**src/rtl/icache_dm_pkg.sv**
```systemverilog
// Shared types and helpers for the direct-mapped instruction cache.
package icache_types;

  localparam int OFFSET_W = 5;                   // byte-offset bits of a line
  localparam int LINE_W   = 8 * (1 << OFFSET_W); // line width in bits
  localparam int WSEL_W   = OFFSET_W - 2;        // 32-bit word select within a line

  typedef enum logic [1:0] {
    IDLE  = 2'd0,
    FETCH = 2'd1,
    FILL  = 2'd2
  } icache_state_t;

  // Pick one 32-bit word out of a cache line; word 0 is bits [31:0].
  function automatic logic [31:0] word_sel(input logic [LINE_W-1:0] line,
                                           input logic [WSEL_W-1:0] word_idx);
    return line[{word_idx, 5'b00000} +: 32];
  endfunction

endpackage

```
**src/rtl/icache_dm_array.sv**
```systemverilog
// Flop array with one write port and one combinational read port.
// HAS_RST selects the variant whose entries clear on async reset (valid bits).
module icache_array #(
  parameter int WIDTH   = 1,
  parameter int IDX_W   = 3,
  parameter bit HAS_RST = 1'b0
) (
  input  logic             clk,
  input  logic             rst,
  input  logic             i_load,
  input  logic [IDX_W-1:0] i_windex,
  input  logic [IDX_W-1:0] i_rindex,
  input  logic [WIDTH-1:0] i_wdata,
  output logic [WIDTH-1:0] o_rdata
);

  localparam int DEPTH = 1 << IDX_W;

  logic [WIDTH-1:0] r_mem [DEPTH];

  generate
    if (HAS_RST) begin : g_rst
      // Resettable storage: every entry cleared while rst is low.
      always_ff @(posedge clk or negedge rst) begin
        if (!rst) begin
          for (int i = 0; i < DEPTH; i++) begin
            r_mem[i] <= {WIDTH{1'b0}};
          end
        end else if (i_load) begin
          r_mem[i_windex] <= i_wdata;
        end
      end
    end else begin : g_norst
      logic w_unused_rst;
      assign w_unused_rst = rst;
      // Plain storage: contents are only meaningful once the valid bit is set.
      always_ff @(posedge clk) begin
        if (i_load) begin
          r_mem[i_windex] <= i_wdata;
        end
      end
    end
  endgenerate

  assign o_rdata = r_mem[i_rindex];

endmodule

```
**src/rtl/icache_dm_chk.sv**
```systemverilog
// Protocol checker: the fetch port must never request a write.
module icache_dm_chk (
  input logic clk,
  input logic rst,
  input logic i_write
);

  a_no_write: assert property (@(posedge clk) disable iff (!rst) i_write == 1'b0);

endmodule

```
**src/rtl/icache_dm.sv**
```systemverilog
// Direct-mapped read-only instruction cache: same-cycle hits, single-line
// fill from pmem on a miss through IDLE -> FETCH -> FILL -> IDLE.
module icache_dm
  import icache_types::*;
#(
  parameter int S_OFFSET = OFFSET_W,
  parameter int S_INDEX  = 3
) (
  input  logic                            clk,
  input  logic                            rst,
  input  logic                            icache_read,
  input  logic                            icache_write,
  input  logic [31:0]                     icache_addr,
  output logic [31:0]                     icache_rdata,
  output logic                            icache_resp,
  output logic                            pmem_read,
  output logic [31:0]                     pmem_address,
  input  logic [8*(1<<S_OFFSET)-1:0]      pmem_rdata,
  input  logic                            pmem_resp
);

  localparam int S_TAG  = 32 - S_OFFSET - S_INDEX;
  localparam int S_LINE = 8 * (1 << S_OFFSET);

  icache_state_t r_state;
  icache_state_t w_state_next;

  logic [31-S_OFFSET:0] r_miss_line;   // {tag, index} of the line being fetched
  logic [S_LINE-1:0]    r_fill_buf;

  logic [S_INDEX-1:0]   w_index;
  logic [S_TAG-1:0]     w_tag;
  logic [S_INDEX-1:0]   w_miss_index;
  logic [S_TAG-1:0]     w_miss_tag;
  logic [S_LINE-1:0]    w_data_rd;
  logic [S_TAG-1:0]     w_tag_rd;
  logic                 w_valid_rd;
  logic                 w_hit;
  logic                 w_fill;
  logic                 w_miss_latch;
  logic                 w_buf_load;
  logic [1:0]           w_unused_byte;

  assign w_index       = icache_addr[S_OFFSET+S_INDEX-1:S_OFFSET];
  assign w_tag         = icache_addr[31:S_OFFSET+S_INDEX];
  assign w_miss_index  = r_miss_line[S_INDEX-1:0];
  assign w_miss_tag    = r_miss_line[31-S_OFFSET:S_INDEX];
  assign w_fill        = (r_state == FILL);
  assign w_hit         = w_valid_rd && (w_tag_rd == w_tag);
  assign w_unused_byte = icache_addr[1:0];

  icache_array #(.WIDTH(S_LINE), .IDX_W(S_INDEX), .HAS_RST(1'b0)) u_data (
    .clk(clk), .rst(rst), .i_load(w_fill), .i_windex(w_miss_index),
    .i_rindex(w_index), .i_wdata(r_fill_buf), .o_rdata(w_data_rd)
  );

  icache_array #(.WIDTH(S_TAG), .IDX_W(S_INDEX), .HAS_RST(1'b0)) u_tag (
    .clk(clk), .rst(rst), .i_load(w_fill), .i_windex(w_miss_index),
    .i_rindex(w_index), .i_wdata(w_miss_tag), .o_rdata(w_tag_rd)
  );

  icache_array #(.WIDTH(1), .IDX_W(S_INDEX), .HAS_RST(1'b1)) u_valid (
    .clk(clk), .rst(rst), .i_load(w_fill), .i_windex(w_miss_index),
    .i_rindex(w_index), .i_wdata(1'b1), .o_rdata(w_valid_rd)
  );

  icache_dm_chk u_chk (.clk(clk), .rst(rst), .i_write(icache_write));

  // FSM state register; reset abandons any fetch in flight.
  always_ff @(posedge clk or negedge rst) begin
    if (!rst) begin
      r_state <= IDLE;
    end else begin
      r_state <= w_state_next;
    end
  end

  // Capture the line address of a missing request.
  always_ff @(posedge clk or negedge rst) begin
    if (!rst) begin
      r_miss_line <= {(32-S_OFFSET){1'b0}};
    end else if (w_miss_latch) begin
      r_miss_line <= icache_addr[31:S_OFFSET];
    end
  end

  // Hold the returned pmem line until it is written in FILL.
  always_ff @(posedge clk or negedge rst) begin
    if (!rst) begin
      r_fill_buf <= {S_LINE{1'b0}};
    end else if (w_buf_load) begin
      r_fill_buf <= pmem_rdata;
    end
  end

  // Next-state logic and fetch/pmem port outputs.
  always_comb begin
    w_state_next = r_state;
    icache_resp  = 1'b0;
    icache_rdata = 32'h0000_0000;
    pmem_read    = 1'b0;
    pmem_address = 32'h0000_0000;
    w_miss_latch = 1'b0;
    w_buf_load   = 1'b0;
    case (r_state)
      IDLE: begin
        if (icache_read) begin
          if (w_hit) begin
            icache_resp  = 1'b1;
            icache_rdata = word_sel(w_data_rd, icache_addr[S_OFFSET-1:2]);
          end else begin
            w_miss_latch = 1'b1;
            w_state_next = FETCH;
          end
        end else begin
          w_state_next = IDLE;
        end
      end
      FETCH: begin
        pmem_read    = 1'b1;
        pmem_address = {r_miss_line, {S_OFFSET{1'b0}}};
        if (pmem_resp) begin
          w_buf_load   = 1'b1;
          w_state_next = FILL;
        end else begin
          w_state_next = FETCH;
        end
      end
      FILL: begin
        w_state_next = IDLE;
      end
      default: begin
        w_state_next = IDLE;
      end
    endcase
  end

endmodule

```
**config.mk**
```make
export PLATFORM = ihp-sg13g2
export DESIGN_NAME = icache_dm
export DESIGN_NICKNAME = d
export VERILOG_FILES = /design/src/rtl/icache_dm_pkg.sv /design/src/rtl/icache_dm_array.sv /design/src/rtl/icache_dm_chk.sv /design/src/rtl/icache_dm.sv
export SDC_FILE = /design/constraint.sdc
export NUM_CORES = 2
export LEC_CHECK = 0
export BUFFER_PORTS_ARGS = -buffer_cell sg13g2_buf_2
export CAP_MARGIN = 10
export CORE_MARGIN = 24
export CORE_UTILIZATION = 67
export CTS_BUF_LIST = sg13g2_buf_4
export DETAILED_ROUTE_END_ITERATION = 10
export PLACE_DENSITY = 0.89
export SYNTH_ARGS = -nofsm -noshare
export SYNTH_HDL_FRONTEND = slang
export SYNTH_HIERARCHICAL = 1
export SYNTH_SLANG_ARGS = --single-unit
export TNS_END_PERCENT = 5
```
**constraint.sdc**
```tcl
create_clock -name clk -period 4.1 [get_ports clk]
set_input_delay 0.41 -clock clk [delete_from_list [all_inputs] [get_ports clk]]
set_output_delay 0.41 -clock clk [all_outputs]
set_load 0.02 [all_outputs]
```
==> results_dict.tcl <==
set metrics [dict create \
    status "finished with violations" \
    failed_checks "fanout limit" \
    layout_commonest_cell "sg13g2_mux2_1" \
    setup_viol_count_final 0 \
    synth.cell_area_sq_um 214000 \
    ant_nets 0 \
    remaining_drc_errors 0 \
    worst_setup_path_startpoint "icache_addr[5]" \
    num_vias 68100 \
    cts_max_path_buffers 4 \
    cts.htree.levels 6 \
    hold_path_cells 3 \
    grt_max_degree 17 \
    grt-ovfl-total 0 \
    worst-setup-path-type "in2out" \
    cp-end-kind "primary output" \
    die_area_sq_um 377000 \
    critical_path.reg2reg.endpoint "u_data/r_mem[3][54]$_DFFE_PP_" \
    drt-wirelength-per-cell_um 38.0 \
    setup_total_negative_slack_ns 0 \
    floorplan.core_area_sq_um 318000 \
    cts_sinks 2533 \
    timing_hold_violations_final 0 \
    most-common-layout-cells "2,808 x sg13g2_mux2_1, 2,533 x sg13g2_dfrbpq_1, 2,248 x sg13g2_tiehi, 981 x sg13g2_buf_1, 626 x sg13g2_mux4_1" \
    ys_top_cells_by_area "sg13g2_dfrbpq_1 58%, sg13g2_mux2_1 24%, sg13g2_mux4_1 11%" \
    design_power_total_uw 77600 \
    min-delay-path-class "in2reg" \
    dpl.hpwl_um 304000 \
    floorplan.initialDensity 0.673 \
    die-height_um 614 \
    leakage_uw 6.54 \
    unrepaired_setup_endpoints_after_global_routing "false" \
    crit_path_max_fanout 8 \
    final_std_cells_w_o_fill 10900 \
    dr.pass1.iters 5 \
    groute.usage.overall 0.137 \
    postCtsSetupBuffers 0 \
    final_net_count 10900 \
    rows 149 \
    layout_worst_path_cycle_share 0.939 \
    fin_crit_ns 3.85 \
    overall_die_width_um 614 \
    number_of_global_route_vias_before_repair 73600 \
    avgViaCountPerCell 6.22 \
    yosysUniqueCellTypes 35 \
    synth_largest_area_cell "sg13g2_dfrbpq_1" \
    regToRegStartpoint "r_state[1]$_DFFE_PN0P_" \
    synth.yosys.warnings 6 \
    ys_ff_latch 2533 \
    final_layout_size_suffix_gt1_frac 0.0985 \
    finalWeightedCongestion 0.523 \
    final.setup_skew_ns 0.0457 \
    worst_skew_pair.late_latency_ns 0.78 \
    synthesis.instances 6954 \
    cts_inserted_buffers 505 \
    regToRegSetupSlack_ns 1.27 \
    postRouteWirelength_um 416000 \
    grt_antenna_before_repair 6 \
    first_iter_violations 3897 \
    post_synth.cell_area_avg_sq_um 30.8 \
    cell_depth_of_the_worst_flop_to_flop_path 8 \
    tritoncts "done" \
    pwr_density_cell_nw_per_um2 320 \
    synth_top_area_frac 0.579 \
    worst_slew_pin_slew_ns 0.837 \
    num_antenna_cells 0 \
    report.final.slew_viol_count 0 \
    area_growth_pct 13.2 \
    well_tap_count 0 \
    maxCapViolations 0 \
    cts.clk_slew.worst_paths_ns 0.05 \
    grt_pass1_wl_um 608000 \
    place_inst 9864 \
    fmax_mhz 260 \
    pin_count 359 \
    fanout_violations 1 \
    cp.arrival_ns 3.44 \
    ir_drop_mv 7.45 \
    required_ns 3.69 \
    startpoint_type_of_the_worst_setup_path "input pin" \
    yosysSeqAreaShare 0.579 \
    slew_headroom 0.666 \
    root_buffer "sg13g2_buf_4" \
    worstSetupEndpoint "icache_rdata[21]" \
    buffer_ports.inserted 350 \
]
-- sequential cells by signal (all words and copies together) (netlist names) --
name           count
u_data/r_mem    2048
u_tag/r_mem      192
r_fill_buf       256
r_miss_line       27
u_valid/r_mem      8
r_state            2
-- critical path, cell delays in order --
cell	delay [ns]
sg13g2_dlygate4sd3_1	0.37
sg13g2_buf_2	0.17
sg13g2_buf_2	0.20
sg13g2_buf_2	0.21
sg13g2_mux2_1	0.20
sg13g2_xor2_1	0.12
sg13g2_nor4_1	0.22
sg13g2_nand2_1	0.11
sg13g2_nor4_2	0.16
sg13g2_nand3b_1	0.49
sg13g2_buf_2	0.31
sg13g2_buf_1	0.20
sg13g2_nor2_1	0.13
sg13g2_buf_2	0.14
-- cell usage after synthesis --
| cell type | number |
|---|---|
| sg13g2_or2_1 | 3 |
| sg13g2_nor3_1 | 1 |
| sg13g2_nand2b_1 | 7 |
| sg13g2_nand2_1 | 4 |
| sg13g2_nor2_1 | 40 |
| sg13g2_or3_1 | 2 |
| sg13g2_nor4_1 | 2 |
| sg13g2_buf_2 | 103 |
| sg13g2_dfrbpq_1 | 2533 |
| sg13g2_tiehi | 3 |
| sg13g2_nand3_1 | 2 |
| sg13g2_mux4_1 | 626 |
| sg13g2_buf_8 | 199 |
| sg13g2_mux2_1 | 2808 |
| sg13g2_xor2_1 | 10 |
| sg13g2_inv_1 | 5 |
| sg13g2_xnor2_1 | 11 |
| sg13g2_nand2_2 | 3 |
| sg13g2_a21o_2 | 1 |
| sg13g2_nand4_1 | 3 |
| sg13g2_nand2b_2 | 6 |
| sg13g2_tielo | 1 |
| sg13g2_nor2b_1 | 33 |
| sg13g2_buf_16 | 104 |
| sg13g2_nor3_2 | 1 |
| sg13g2_mux2_2 | 4 |
| sg13g2_nand3b_1 | 2 |
| sg13g2_nor2_2 | 9 |
| sg13g2_and2_1 | 28 |
| sg13g2_a21oi_1 | 32 |
| sg13g2_buf_4 | 57 |
| sg13g2_a22oi_1 | 1 |
| sg13g2_nor4_2 | 2 |
| sg13g2_o21ai_1 | 2 |
| sg13g2_buf_1 | 306 |
-- what timing repair did --
| item | 4_1_cts | 5_1_grt |
|---|---|---|
| gates resized for setup | 0 | 1 |
| hold buffers | 283 | 1 |
| endpoints found under the hold margin | 282 | 1 |
| endpoints found under the setup margin | 0 | 22 |
-- report_power, final --
group | total, uW | internal [uW] | switching, uW
clock | 11200 | 4980 | 6180
sequential | 50600 | 47000 | 3670
combinational | 15800 | 8740 | 7090
total | 77600 | 60700 | 16900
-- logic make-up after synthesis --
family                    Yosys count  synth area share
AOI/OAI and AO/OA                  36           0.00156
xor gates and xnor gates           21           0.00142
buffers and inverters             774            0.0626
DFF                              2533             0.579
muxes                            3438             0.349
other                               4          0.000135
and+or+nand+nor                   148           0.00641
-- how the worst min path moves through the flow --
stage                                         from  slack, ns                        endpoint
floorplan                r_fill_buf[0]$_DFFE_PN0P_       0.30       r_fill_buf[0]$_DFFE_PN0P_
global placement    u_data/r_mem[2][248]$_DFFE_PP_       0.31  u_data/r_mem[2][248]$_DFFE_PP_
detailed placement     r_fill_buf[123]$_DFFE_PN0P_       0.31     r_fill_buf[123]$_DFFE_PN0P_
CTS                                pmem_rdata[163]       0.07     r_fill_buf[163]$_DFFE_PN0P_
global route                       pmem_rdata[159]      0.006     r_fill_buf[159]$_DFFE_PN0P_
finish                              icache_addr[6]       0.17      r_miss_line[1]$_DFFE_PN0P_
-- area by class of cell --
cell class	count	area (sq um)
timing repair buffer	1714	16100
inverter	5	27.2
multi-input combinational	3643	76900
clock inverter	267	1620
clock buffer	529	7680
sequential	2533	124000
tie	2253	16400
fill	11100	75700
-- metal layers --
| metal | track usage | wire length [um] | up-vias |
|---|---|---|---|
| Metal1 | - | - | 33800 |
| Metal2 | 0.348 | 229000 | 32900 |
| Metal3 | 0.211 | 174000 | 1316 |
| Metal4 | 0.00353 | 11700 | 27 |
| Metal5 | 0 | 248 | - |
-- metrics by stage --
step / util / hold WS, ns / setup slack [ns] / area, sq um
6_report: 0.762 / 0.168 / 0.250 / 243000
3_3_place_gp: 0.718 / 0.308 / 0.412 / 229000
2_1_floorplan: - / 0.297 / 1.72 / 231000
5_1_grt: 0.762 / 0.00585 / 0.0349 / 243000
4_1_cts: 0.762 / 0.0719 / 0.157 / 243000
3_5_place_dp: 0.718 / 0.308 / 0.374 / 229000
(Power assumes the default switching activity.)
